==> src/rtl/result_byte_streamer.sv <==
// Buffers qualified result words in a FIFO and streams each one out MSB-first as bytes
// over a valid/ready handshake.
module result_byte_streamer #(
    parameter int unsigned DATA_W = 40,
    parameter int unsigned DEPTH  = 16
) (
    input  logic                     clk,
    input  logic                     rst,
    input  logic                     in_valid,
    input  logic [DATA_W-1:0]        in_data,
    output logic [7:0]               out_byte,
    output logic                     out_valid,
    input  logic                     out_ready,
    output logic [$clog2(DEPTH):0]   fifo_count,
    output logic                     overflow,
    input  logic                     clr_ovf,
    output logic                     busy
);

    localparam int unsigned BYTES = DATA_W / 8;
    localparam int unsigned AW    = $clog2(DEPTH);
    localparam int unsigned CW    = AW + 1;
    localparam int unsigned IW    = (BYTES > 1) ? $clog2(BYTES) : 1;

    typedef enum logic {IDLE, SEND} state_t;

    logic [DATA_W-1:0] mem [DEPTH];
    logic [AW-1:0]     wr_ptr;
    logic [AW-1:0]     rd_ptr;
    state_t            state;
    logic [DATA_W-1:0] shreg;
    logic [IW-1:0]     byte_idx;

    logic              full;
    logic              xfer;
    logic              last;
    logic              pop;
    logic              push;
    logic              drop;
    logic [DATA_W-1:0] head;
    logic [DATA_W-1:0] shifted;

    always_comb begin
        full    = (fifo_count == CW'(DEPTH));
        xfer    = out_valid && out_ready;
        last    = (byte_idx == IW'(BYTES - 1));
        // The head leaves the FIFO when the FSM is idle, or when the last byte of the
        // current word is accepted, so the next word follows without a bubble.
        pop     = (fifo_count != '0) && ((state == IDLE) || (state == SEND && xfer && last));
        push    = in_valid && (!full || pop);
        drop    = in_valid && !push;
        head    = mem[rd_ptr];
        shifted = shreg << 8;
    end

    always_ff @(posedge clk) begin
        if (push) begin
            mem[wr_ptr] <= in_data;
        end
    end

    always_ff @(posedge clk or negedge rst) begin
        if (!rst) begin
            wr_ptr     <= '0;
            rd_ptr     <= '0;
            fifo_count <= '0;
            overflow   <= 1'b0;
        end else begin
            if (push) begin
                wr_ptr <= wr_ptr + 1'b1;
            end
            if (pop) begin
                rd_ptr <= rd_ptr + 1'b1;
            end
            case ({push, pop})
                2'b10:   fifo_count <= fifo_count + 1'b1;
                2'b01:   fifo_count <= fifo_count - 1'b1;
                default: fifo_count <= fifo_count;
            endcase
            // A drop in the same cycle as a clear keeps the flag set.
            if (drop) begin
                overflow <= 1'b1;
            end else if (clr_ovf) begin
                overflow <= 1'b0;
            end
        end
    end

    always_ff @(posedge clk or negedge rst) begin
        if (!rst) begin
            state     <= IDLE;
            shreg     <= '0;
            byte_idx  <= '0;
            out_valid <= 1'b0;
            out_byte  <= '0;
        end else begin
            case (state)
                IDLE: begin
                    if (pop) begin
                        shreg     <= head;
                        byte_idx  <= '0;
                        out_valid <= 1'b1;
                        out_byte  <= head[DATA_W-1 -: 8];
                        state     <= SEND;
                    end
                end
                SEND: begin
                    if (xfer) begin
                        if (last) begin
                            if (pop) begin
                                shreg    <= head;
                                byte_idx <= '0;
                                out_byte <= head[DATA_W-1 -: 8];
                            end else begin
                                out_valid <= 1'b0;
                                state     <= IDLE;
                            end
                        end else begin
                            shreg    <= shifted;
                            byte_idx <= byte_idx + 1'b1;
                            out_byte <= shifted[DATA_W-1 -: 8];
                        end
                    end
                end
                default: state <= IDLE;
            endcase
        end
    end

    assign busy = out_valid || (fifo_count != '0);

endmodule

==> config.mk <==
export PLATFORM = ihp-sg13g2
export DESIGN_NAME = result_byte_streamer
export DESIGN_NICKNAME = d
export VERILOG_FILES = /design/src/rtl/result_byte_streamer.sv
export SDC_FILE = /design/constraint.sdc
export NUM_CORES = 1
export LEC_CHECK = 0
export BUFFER_PORTS_ARGS = -buffer_cell sg13g2_buf_1
export CAP_MARGIN = 20
export CORE_UTILIZATION = 50
export CTS_CLUSTER_SIZE = 6
export DETAILED_ROUTE_END_ITERATION = 10
export PLACE_DENSITY = 0.65
export SLEW_MARGIN = 25
export SYNTH_ARGS = -nofsm -noshare
export SYNTH_HDL_FRONTEND = slang
export SYNTH_SLANG_ARGS = --single-unit
==> constraint.sdc <==
create_clock -name clk -period 2 [get_ports clk]
set_input_delay 0.2 -clock clk [delete_from_list [all_inputs] [get_ports clk]]
set_output_delay 0.2 -clock clk [all_outputs]
set_load 0.02 [all_outputs]
Yosys cells after proc, flatten, opt, wreduce, memory -nomap -nowiden --
Memory sizes are Yosys's and may differ from the RTL's. Index checks and enable logic that the tools add are counted.
Word-level totals: bits in writable memories 640, bits of input ports 45, word-level logic and storage cells 65, output and inout bits 16, register bits 67, memories kept 1
Cells by class: bitwise operators 1, equality and inequality tests 8, mux-type cells 26, reduce and logical (&&, ||, !) cells 15, add/sub/neg operators 5
Memories:
- mem | depth 16, bits a word 40, read ports 1, clocked after Yosys merged registers in 0, write ports 1, RTL line 27 | logic [DATA_W-1:0] mem [DEPTH];
Operator list (count):
- 2-to-1 mux 40 bit | 3
- one-hot mux 40 bit (2 select lines) | 1
- 2-to-1 mux 8 bit | 3
- one-hot mux 8 bit (2 select lines) | 1
- 2-to-1 mux 1 bit | 11
- one-hot mux 5 bit (2 select lines) | 1
- 2-to-1 mux 3 bit | 3
- adder 4 x 1 -> 4 bit (second input constant) | 2
- logical AND 1 bit | 6
- one-hot mux 3 bit (2 select lines) | 1
- adder 5 x 1 -> 5 bit (second input constant) | 1
- == test 5 bit (second input constant) | 1
- nonzero test 5 bit | 1
- subtractor 5 x 1 -> 5 bit (second input constant) | 1
- != test 2 x 1 -> 1 bit (second input constant) | 2
- != test 2 bit (second input constant) | 2
- one-hot mux 1 bit (2 select lines) | 2
- AND reduction 4 bit | 1
- nonzero test 2 bit | 2
- adder 3 x 1 -> 3 bit (second input constant) | 1
- == test 3 bit (second input constant) | 1
- logical OR 1 bit | 3
- == test 2 x 1 -> 1 bit (second input constant) | 1
- == test 2 bit (second input constant) | 1
- other kinds (2) | 3

Logic depth before layout (Yosys ltp) --
Gate-level depths: netlist of run 1.
word-level depth 10, mapped depth 10, gate-level depth less buffers 5

Worst setup path after synthesis of run 1 --
OpenSTA, ideal clock, no wires.
kind reg2reg, start register fifo_count[0], end memory mem[14][39], cell stages (with the launch flop) 10, buffers on the path 5, slack 0.569 ns, period minus slack after synthesis 1.431 ns, arrival 1.309 ns, library setup time 0.122 ns, data required time 1.878 ns, path through dfrbpq_1 buf_8 or4_1 buf_2 nor4_2 buf_8 or4_1 buf_4 buf_8 mux2_1
Between the ends: cells in the longest elaborated chain, start to end 6, elaborated cells between the ends (all ways) 8, those cells by class 1 x eq/ne; 2 x mux; 5 x reduce/logical
Ends and longest elaborated chain:
- start: declaration | RTL line 14 | output logic [$clog2(DEPTH):0] fifo_count,
- start signal: assignment | RTL line 76 | 2'b10: fifo_count <= fifo_count + 1'b1;
- start signal: assignment | RTL line 77 | 2'b01: fifo_count <= fifo_count - 1'b1;
- start signal: assignment | RTL line 78 | default: fifo_count <= fifo_count;
- == test 5 bit / nonzero test 5 bit (equally long branches) | RTL line 44, 49
- zero test 1 bit / logical AND 1 bit (equally long branches) | RTL line 50, 49
- logical OR 1 bit (*) | RTL line 50 | push = in_valid && (!full || pop);
- logical AND 1 bit (*) | RTL line 50
- 2-to-1 mux 1 bit (*) | RTL line 57 | if (push) begin
- 2-to-1 mux 1 bit (implied by the code) (*) | RTL line 58 | mem[wr_ptr] <= in_data;
- end: declaration | RTL line 27
Every way passes the cells marked *; elsewhere a longest branch is shown, timed or not.

Worst setup path in the final report of run 1 --
start register byte_idx[2], end memory mem[3][30]
Between the ends: cells in the longest elaborated chain, start to end 8
Ends and longest elaborated chain:
- start: declaration | RTL line 32 | logic [IW-1:0] byte_idx;
- start signal: assignment | RTL line 120 | byte_idx <= byte_idx + 1'b1;
- == test 3 bit | RTL line 46 | last = (byte_idx == IW'(BYTES - 1));
- logical AND 1 bit | RTL line 49 | pop = (fifo_count != '0) && ((state == IDLE) || (state == SEND && xfer && last));
- logical OR 1 bit | RTL line 49
- logical AND 1 bit | RTL line 49
- logical OR 1 bit | RTL line 50
- logical AND 1 bit | RTL line 50
- 2-to-1 mux 1 bit | RTL line 57
- 2-to-1 mux 1 bit (implied by the code) | RTL line 58
Every way passes these cells.

==> run summary, run 1 <==
initial antenna violation count -> 0
die width -> 381.4 microns
final period utilization -> 93.70%
WS Path Type -> reg2reg
diode count -> 0
Pleak -> 3.468 uW
Post-CTS Setup Bufs -> 0
setup ws final -> 126.0 ps
reg2reg start -> byte_idx[2]$_DFFE_PN0P_
post-synthesis xor/xnor area fraction -> 0.3145%
Pwr Density -> 859.1 nW/um^2
GRT Residual Overflow -> 0
Syn-to-layout area delta -> 22.20%
Worst Path Required -> 2280 ps
Sink Count -> 699
n_taps -> 0
Metal4 wire len -> 2173 microns
Detailed Route Iter0 Violations -> 949
synth unique cells -> 33
gr usage total -> 10.30%
fin nets -> 3268
WL/cell -> 35.61 microns
vias in the first global route -> 21850
Pins Over Slew Limit -> 0
final setup fails -> 0
failing checks -> max-fanout violations
dpl ws -> 49.60 ps
CP max FO -> 7
Final GP Congestion -> 0.4880
fmax -> 533.6 MHz
Setup crit end kind -> flop
Die H -> 381.4 microns
commonest non-fill, non-tap cell in the layout -> dfrbpq_1
total power -> 62990 uW
Clock transition at path regs -> 20 ps
routed wl Metal3 -> 52740 microns
min-delay src -> in_data[8]
maxcap violations -> 0
core area -> 119000 sq um
Die Area -> 145500 sq um
Starting Density -> 50.40%
area leader, netlist -> dfrbpq_1
warnings from Yosys -> 1
Vias/cell -> 6.141
FILL cells -> 5441
Final Non-Filler Cells -> 3233
R2R cell count -> 8
Root Driver -> buf_16
class of the worst hold path -> in2reg
RSZ-0062 raised after global routing -> false
setup skew after layout -> 9.948 ps
multi-input logic area -> 22140 sq um
Register Area -> 34240 sq um
Final ANT Viol Nets -> 0
status -> complete, but fails checks
Num CTS Buffers -> 166
Hold EP -> mem[8][8]$_DFFE_PP_
Data arrival, critical path -> 2150 ps
post-synthesis compound-gate area fraction -> 3.826%
WL Metal2 -> 60160 microns
worst slew pin tran -> 597.4 ps
hold_ws -> 51.12 ps
first-pass GRT wire length -> 171900 microns
minimum clock period -> 1874 ps
R2R Path End -> mem[3][30]$_DFFE_PP_
CTS tree -> done
Peak VDD IR -> 14.19 mV
r2r setup slk -> 130 ps
Final TNS setup -> 0 ps
largest family of logic cells by synthesized area -> multiplexers
layout cell share with drive strength beyond 1 -> 9.094%
Syn Inst Count -> 2245
Seq/Total Area, Yosys -> 57.07%
area share of and/or/nand/nor cells after synthesis -> 2.997%
Clk Latency, worst-skew pair -> 400 ps
commonest cells after routing, fill and taps aside -> dfrbpq_1 (699), mux2_1 (650), tiehi (640), buf_1 (322), buf_16 (177)
Syn Area/Cell -> 26.73 sq um
Port Buf Inserts -> 60
# DRC -> 0
H-tree level count -> 5
IO Pins -> 61
Synth area leaders -> dfrbpq_1 (57%), mux2_1 (20%), mux4_1 (10%)
Worst Hold Depth -> 2
largest net degree at the start of global routing -> 17
post-synthesis mux area share -> 29.75%
flops & latches, synth -> 699
Critical Path Start Type -> flop
placed insts -> 3037
DRT Wirelength -> 115100 microns
top-area cell type share of the netlist area -> 57.07%
via count -> 19850
Mapped Area -> 60000 sq um
Final HPWL DP -> 85000 microns
Pre-Repair DR Iteration Count -> 5
Worst slew margin -> 76.18%
Max Buffers Root-to-Sink -> 4
Final Hold Viols -> 0
max-fanout violation count -> 1
row count -> 91
[registers in the layout, summed over array words and instances (netlist names)]
signal      count
shreg          32
out_byte        8
fifo_count      5
rd_ptr          4
wr_ptr          4
overflow        1
state           1
byte_idx        3
mem           640
out_valid       1
[kinds of logic after synthesis]
| kind of cell | count (synthesis) |
|---|---|
| xor+xnor | 13 |
| flops | 699 |
| other cells | 1 |
| compound gates | 214 |
| buf+inv | 322 |
| mux | 809 |
| simple gates | 187 |
[how the worst max path moves through the flow]
stage	startpoint	end	slack [ps]	cells past startpoint
after floorplan	fifo_count[0]$_DFFE_PN0P_	mem[14][39]$_DFFE_PP_	570	9
after global placement	out_ready	mem[13][5]$_DFFE_PP_	50	9
after detailed placement	out_ready	mem[13][5]$_DFFE_PP_	50	9
after CTS	byte_idx[0]$_DFFE_PN0P_	mem[13][29]$_DFFE_PP_	130	8
after global routing	byte_idx[0]$_DFFE_PN0P_	mem[13][2]$_DFFE_PP_	50	8
final	byte_idx[2]$_DFFE_PN0P_	mem[3][30]$_DFFE_PP_	130	8
[report_power, final]
group / internal, uW / switching [uW]
Combinational: 8620 / 5570
Sequential: 28300 / 2510
Clock: 12900 / 5120
[metrics by stage]
step,area (sq um),utilization [%]
global route,73320,61.59
finish,73320,61.59
global placement,64970,54.58
CTS,73300,61.58
detailed placement,64970,54.58
floorplan,64640,-
[layout make-up]
cell class	count	area share [%]
timing repair buffer	446	5.439
sequential	699	46.70
clock buffer	178	10.98
multi-input combinational	1223	30.19
inverter	47	0.3489
tie	640	6.335
[cell usage after synthesis]
library cell  instances
nand3b_1              2
buf_1               147
a21o_1                3
a22oi_1              37
nor3_1                3
xor2_1                3
or2_1                 2
nand3_1              37
nand4_1               6
and4_1                3
nor2_2                1
nand2_1              15
nor4_2                4
a21oi_1               6
xnor2_1              10
o21ai_1             117
buf_8                71
buf_4                18
nor3_2                4
nand2_2               1
mux4_1              159
nor2b_1               3
a221oi_1             51
mux2_1              650
inv_1                47
nand2b_1             75
dfrbpq_1            699
buf_2                39
and2_1                7
tiehi                 1
nor2_1               16
and3_1                2
or4_1                 6
[metal layers]
| layer | vias to the layer above | part of all wire [%] | track usage, % |
|---|---|---|---|
| Metal1 | 10290 | - | - |
| Metal2 | 9254 | 52 | 24.38 |
| Metal3 | 304 | 46 | 17.23 |
| Metal4 | 4 | 1.9 | 0.2046 |
| Metal5 | - | 0.038 | 0 |
[worst max-delay path, stage by stage, from the launching register on]
cell      delay [ps]
dfrbpq_1         220
nor2b_1          160
nand3_1          200
nand4_1          140
buf_1            170
nand3b_1         280
buf_4            200
buf_1            210
mux2_1           180
[repair_timing]
item                      4_1_cts  5_1_grt
hold endpoints to repair       27        1
hold buffers                   17        1
gates resized for setup         0        0
No activity file was read; power rests on OpenSTA's default activity.
==> inputs of run 2 (changes only) <==
--- a/config.mk
+++ b/config.mk
@@ -5,12 +5,13 @@
 export SDC_FILE = /design/constraint.sdc
 export NUM_CORES = 1
 export LEC_CHECK = 0
-export BUFFER_PORTS_ARGS = -buffer_cell sg13g2_buf_1
 export CAP_MARGIN = 20
 export CORE_UTILIZATION = 50
 export CTS_CLUSTER_SIZE = 6
 export DETAILED_ROUTE_END_ITERATION = 10
-export PLACE_DENSITY = 0.65
+export DONT_BUFFER_PORTS = 1
+export PLACE_DENSITY = 0.64
+export REMOVE_ABC_BUFFERS = 1
 export SLEW_MARGIN = 25
 export SYNTH_ARGS = -nofsm -noshare
 export SYNTH_HDL_FRONTEND = slang
==> run summary, run 2 (synthesis results as in run 1) <==
gr usage total -> 9.827% (-0.48 points)
reg2reg start -> fifo_count[0]$_DFFE_PN0P_
row count -> 91 (unchanged)
GRT Residual Overflow -> 0 (unchanged)
Root Driver -> buf_16
Largest Register -> mem
failing checks -> max-fanout violations
final setup fails -> 0 (unchanged)
Pleak -> 3.478 uW (+0.27%)
Setup crit end kind -> flop
crit-path leading delay family -> buffers and inverters
Data arrival, critical path -> 2050 ps (-100 ps)
Clock transition at path regs -> 20 ps (about the same)
DRT Wirelength -> 113000 microns (-1.8%)
setup skew after layout -> 21.06 ps (+11.11 ps)
maxcap violations -> 0 (unchanged)
max-fanout violation count -> 1 (unchanged)
Seq pwr share -> 49.0% (about the same)
R2R Path End -> mem[7][22]$_DFFE_PP_
largest net degree at the start of global routing -> 27 (+10)
min-delay src -> in_valid
CTS tree -> done
Pint -> 49810 uW (about the same)
Die H -> 381.4 microns (unchanged)
diode count -> 0 (unchanged)
Pre-Repair DR Iteration Count -> 5 (unchanged)
CP max FO -> 8 (+1)
commonest cells after routing, fill and taps aside -> dfrbpq_1 (698), mux2_1 (650), tiehi (640), buf_1 (239), buf_16 (177)
core area -> 119000 sq um (unchanged)
Hold EP -> fifo_count[0]$_DFFE_PN0P_
class of the worst hold path -> in2reg
WL/cell -> 35.22 microns (-1.1%)
Num CTS Buffers -> 166 (unchanged)
Worst Path Required -> 2270 ps (about the same)
initial antenna violation count -> 0 (unchanged)
final period utilization -> 89.29% (-4.4 points)
Worst Path Buf+Inv -> 4 (+1)
FILL cells -> 5380 (-1.1%)
worst-path cell chain -> buf_1 -> nor4_2 -> nand4_1 -> buf_1 -> nand4_1 -> buf_4 -> buf_2 -> mux2_1
combinational share of power -> 22.3% (-0.2 points)
Final Hold Viols -> 0 (unchanged)
commonest non-fill, non-tap cell in the layout -> dfrbpq_1
Worst slew margin -> 80.56% (+4.4 points)
Die Area -> 145500 sq um (unchanged)
area of placed instances -> 63920 sq um (-1.6%)
# DRC -> 0 (unchanged)
worst slew pin tran -> 487.3 ps (-110.0 ps)
Worst Hold Depth -> 4 (+2)
fin nets -> 3243 (-0.76%)
r2r setup slk -> 210 ps (+90 ps)
Detailed Route Iter0 Violations -> 1104 (+16%)
RSZ-0062 raised after global routing -> false
minimum clock period -> 1786 ps (-88.15 ps)
Starting Density -> 50.40% (unchanged)
layout cell share with drive strength beyond 1 -> 10.10% (+1.0 points)
multi-input logic area -> 22140 sq um (about the same)
via count -> 19750 (-0.50%)
Max Buffers Root-to-Sink -> 4 (unchanged)
Critical Path Start Type -> flop
first-pass GRT wire length -> 165400 microns (-3.7%)
WS Path Type -> reg2reg
hold_ws -> 134.3 ps (+83.22 ps)
max reg flops -> 640 (unchanged)
Syn-to-layout area delta -> 22.57%
IO Pins -> 61 (unchanged)
Clock Power Share -> 28.7% (about the same)
Peak VDD IR -> 20.04 mV (+41%)
Final GP Congestion -> 0.4626 (-5.2%)
Vias/cell -> 6.158 (+0.27%)
H-tree level count -> 5 (unchanged)
vias in the first global route -> 21280 (-2.6%)
biggest regs -> mem: 640 flops, shreg: 32 flops, out_byte: 8 flops
Register Area -> 34250 sq um (about the same)
Slowest-stage cell, CP -> nor4_2
Final ANT Viol Nets -> 0 (unchanged)
die width -> 381.4 microns (unchanged)
Clk Latency, worst-skew pair -> 410 ps (about the same)
Sink Count -> 699 (unchanged)
switching pwr -> 12950 uW (-1.9%)
CP peak stage delay -> 210 ps (-70 ps)
Sw Ratio -> 20.63% (-0.33 points)
final instance area -> 73540 sq um (+0.30%)
Pins Over Slew Limit -> 0 (unchanged)
R2R cell count -> 8 (unchanged)
status -> complete, but fails checks
Pwr Density -> 853.4 nW/um^2 (-0.66%)
n_taps -> 0 (unchanged)
Port Buf Inserts -> 0 (-100%)
fmax -> 559.9 MHz (+4.9%)
Final HPWL DP -> 78520 microns (-7.6%)
run 2: final cells by class:
class                           instances  area share (%)
Inverter                               47          0.3479
Clock buffer                          178           10.95
Multi-Input combinational cell       1223           30.11
Timing Repair Buffer                  421           5.712
Tie cell                              640           6.316
Sequential cell                       699           46.57
run 2: power groups by stage:
stage               logic (uW)  clock network, uW  registers (uW)
global route             15100              18700           31300
detailed placement       13700                  0           30900
finish                   14000              18000           30700
floorplan                11200                  0           30400
global placement         13500                  0           30700
CTS                      14000              18100           30800
run 2: tightest hold or removal path: cells and delay by family:
family	cells	cell delay, ps
xor gates and xnor gates	1	60
AOI/OAI and AO/OA	2	130
and+or+nand+nor	1	100
run 2: worst max path at each step:
stage / from / to / slack, ps / cells past startpoint
2_1_floorplan: rd_ptr[0]$_DFFE_PN0P_ / out_byte[0]$_DFFE_PN0P_ / -3640 / 4
3_3_place_gp: out_valid$_DFFE_PN0P_ / mem[12][23]$_DFFE_PP_ / 30 / 7
3_5_place_dp: out_valid$_DFFE_PN0P_ / mem[12][37]$_DFFE_PP_ / -40 / 6
4_1_cts: out_valid$_DFFE_PN0P_ / mem[10][30]$_DFFE_PP_ / 40 / 8
5_1_grt: fifo_count[0]$_DFFE_PN0P_ / mem[1][22]$_DFFE_PP_ / 0.8 / 8
6_report: fifo_count[0]$_DFFE_PN0P_ / mem[7][22]$_DFFE_PP_ / 210 / 8
run 2: per-layer routing:
| layer | wire length [microns] | vias to the layer above | global-route usage [%] |
|---|---|---|---|
| Metal1 | - | 10240 | - |
| Metal2 | 57260 | 9215 | 22.41 |
| Metal3 | 53860 | 276 | 17.17 |
| Metal4 | 1740 | 19 | 0.1268 |
| Metal5 | 119 | - | 0 |
run 2: repair_timing:
item	4_1_cts	5_1_grt
pin swaps	1	3
endpoints found under the setup margin	27	174
gates resized for setup	0	6
hold endpoints to repair	662	3
setup buffers	4	4
hold buffers	47	2
run 2: stage by stage:
step | setup TNS (ps) | instances | setup WS [ps] | utilization (%) | total power (uW)
6_report | 0 | 3208 | 214.1 | 61.78 | 62760
5_1_grt | 0 | 3208 | 0.8153 | 61.78 | 65020
4_1_cts | 0 | 3107 | 41.67 | 61.13 | 62910
3_5_place_dp | -543.7 | 2878 | -41.06 | 53.70 | 44590
3_3_place_gp | 0 | 2878 | 25.90 | 53.70 | 44220
2_1_floorplan | -567850 | 2609 | -3637 | - | 41620
==> inputs of run 3 (changes only) <==
--- a/config.mk
+++ b/config.mk
@@ -5,13 +5,12 @@
 export SDC_FILE = /design/constraint.sdc
 export NUM_CORES = 1
 export LEC_CHECK = 0
-export CAP_MARGIN = 20
+export CAP_MARGIN = 30
 export CORE_UTILIZATION = 50
 export CTS_CLUSTER_SIZE = 6
 export DETAILED_ROUTE_END_ITERATION = 10
 export DONT_BUFFER_PORTS = 1
 export PLACE_DENSITY = 0.64
-export REMOVE_ABC_BUFFERS = 1
 export SLEW_MARGIN = 25
 export SYNTH_ARGS = -nofsm -noshare
 export SYNTH_HDL_FRONTEND = slang
==> run summary, run 3 (synthesis results as in run 1) <==
status -> complete, but fails checks
failing checks -> max-fanout violations
max reg flops -> 640 (unchanged)
Die H -> 381.4 microns (unchanged)
core area -> 119000 sq um (unchanged)
Sink Count -> 699 (unchanged)
r2r setup slk -> 170 ps (-40 ps)
gr usage total -> 9.969% (+0.14 points)
largest net degree at the start of global routing -> 33 (+22%)
total power -> 62920 uW (+0.26%)
die width -> 381.4 microns (unchanged)
Clk Latency, worst-skew pair -> 400 ps (about the same)
final period utilization -> 91.38% (+2.1 points)
Final ANT Viol Nets -> 0 (unchanged)
n_taps -> 0 (unchanged)
class of the worst hold path -> in2reg
Final TNS setup -> 0 ps (unchanged)
maxcap violations -> 0 (unchanged)
Layout Utilization -> 61.57% (-0.21 points)
Max Buffers Root-to-Sink -> 4 (unchanged)
Hold EP -> fifo_count[0]$_DFFE_PN0P_
GRT Metal2 Usage -> 23.25% (+0.84 points)
Pre-Repair DR Iteration Count -> 4 (-1)
H-tree level count -> 5 (unchanged)
final setup fails -> 0 (unchanged)
commonest cells after routing, fill and taps aside -> dfrbpq_1 (699), mux2_1 (650), tiehi (640), buf_1 (247), buf_16 (177)
Peak VDD IR -> 12.36 mV (-38%)
Die Area -> 145500 sq um (unchanged)
commonest non-fill, non-tap cell in the layout -> dfrbpq_1
Syn-to-layout area delta -> 22.16%
fin nets -> 3236 (-0.22%)
row count -> 91 (unchanged)
R2R cell count -> 7 (-1)
WS Path Type -> reg2reg
Metal4 wire len -> 2259 microns (+30%)
RSZ-0062 raised after global routing -> false
Setup crit end kind -> flop
R2R Path End -> mem[9][11]$_DFFE_PP_
Final Hold Viols -> 0 (unchanged)
vias in the first global route -> 21260 (-0.12%)
initial antenna violation count -> 0 (unchanged)
Vias/cell -> 6.193 (+0.58%)
Worst Hold Depth -> 3 (-1)
Final GP Congestion -> 0.4646 (+0.43%)
WL Metal2 -> 59310 microns (+3.6%)
biggest regs -> mem: 640 flops, shreg: 32 flops, out_byte: 8 flops
first-pass GRT wire length -> 166900 microns (+0.88%)
dpl ws -> 183.1 ps (+224.2 ps)
worst slew pin tran -> 396.7 ps (-90.63 ps)
via count -> 19830 (+0.36%)
IO Pins -> 61 (unchanged)
setup ws final -> 172.4 ps (-41.68 ps)
reg2reg start -> byte_idx[2]$_DFFE_PN0P_
WL/cell -> 35.98 microns (+2.1%)
setup skew after layout -> 8.125 ps (-12.94 ps)
minimum clock period -> 1828 ps (+41.68 ps)
DRT Wirelength -> 115200 microns (+1.9%)
Num CTS Buffers -> 166 (unchanged)
Worst Path Required -> 2270 ps (about the same)
fmax -> 547.2 MHz (-2.3%)
diode count -> 0 (unchanged)
min-delay src -> in_valid
Final HPWL DP -> 80870 microns (+3.0%)
Worst slew margin -> 84.18% (+3.6 points)
Pleak -> 3.483 uW (+0.15%)
max-fanout violation count -> 1 (unchanged)
post-CTS sizing -> 0 (unchanged)
Data arrival, critical path -> 2100 ps (+50 ps)
GRT Metal3 Usage -> 16.98% (-0.19 points)
CP max FO -> 8 (unchanged)
routed wl Metal3 -> 53580 microns (-0.53%)
Port Buf Inserts -> 0 (unchanged)
Largest Register -> mem
Pwr Density -> 858.5 nW/um^2 (+0.60%)
hold_buf cts -> 45 (-4.3%)
Pins Over Slew Limit -> 0 (unchanged)
# DRC -> 0 (unchanged)
Detailed Route Iter0 Violations -> 784 (-29%)
Starting Density -> 50.40% (unchanged)
layout cell share with drive strength beyond 1 -> 9.684% (-0.42 points)
Post-CTS Setup Bufs -> 0 (-4)
Critical Path Start Type -> flop
Root Driver -> buf_16
Metal4 GRT Util -> 0.1585% (+0.032 points)
Clock transition at path regs -> 20 ps (about the same)
GRT Residual Overflow -> 0 (unchanged)
GR peak layer -> Metal2
CTS tree -> done
-- run 3: changes by cell type in the layout (fill, tap and decap cells not counted), sizes merged --
cell / change
dlygate4sd3: -4
buf: -3
-- run 3: stage by stage --
stage                     cell area (sq um)  hold WS (ps)  cells
after CTS                             72630         10.95   3109
after detailed placement              63840         284.6   2886
after global routing                  73290         20.53   3201
final                                 73290         56.15   3201
after floorplan                       64640         281.2   2884
after global placement                63840         286.1   2886
-- run 3: where the power goes --
part	internal, uW	switching [uW]
Clock	12900	5150
Sequential	28300	2490
Combinational	8590	5530
Total	49800	13200
-- run 3: cell type report --
class                   instances  area [sq um]
tie cells                     640          4645
multi-input cells            1223         22140
flip-flops and latches        699         34240
inverters                      47         255.8
repair buffers                414          3961
clock buffers                 178          8052
fillers                      5425         45750
-- run 3: worst max path at each step --
stage | start | endpoint | slack, ps | cells after the start
after floorplan | fifo_count[0]$_DFFE_PN0P_ | mem[14][39]$_DFFE_PP_ | 570 | 9
after global placement | byte_idx[1]$_DFFE_PN0P_ | mem[9][13]$_DFFE_PP_ | 250 | 6
after detailed placement | byte_idx[2]$_DFFE_PN0P_ | mem[9][13]$_DFFE_PP_ | 180 | 6
after CTS | fifo_count[1]$_DFFE_PN0P_ | busy | 170 | 3
after global routing | byte_idx[2]$_DFFE_PN0P_ | mem[9][11]$_DFFE_PP_ | 50 | 7
final | byte_idx[2]$_DFFE_PN0P_ | mem[9][11]$_DFFE_PP_ | 170 | 7
-- run 3: layer usage --
metal   up-vias  part of all wire (%)
Metal1    10220                     -
Metal2     9258                    52
Metal3      346                    47
Metal4        2                   2.0
Metal5        -                0.0061
-- run 3: critical path: stages (launching register included) --
cell and delay [ps]:
dfrbpq_1 220, nor2b_1 160, nand3_1 140, nand4_1 180, and4_1 430, buf_4 220
buf_2 160, mux2_1 190
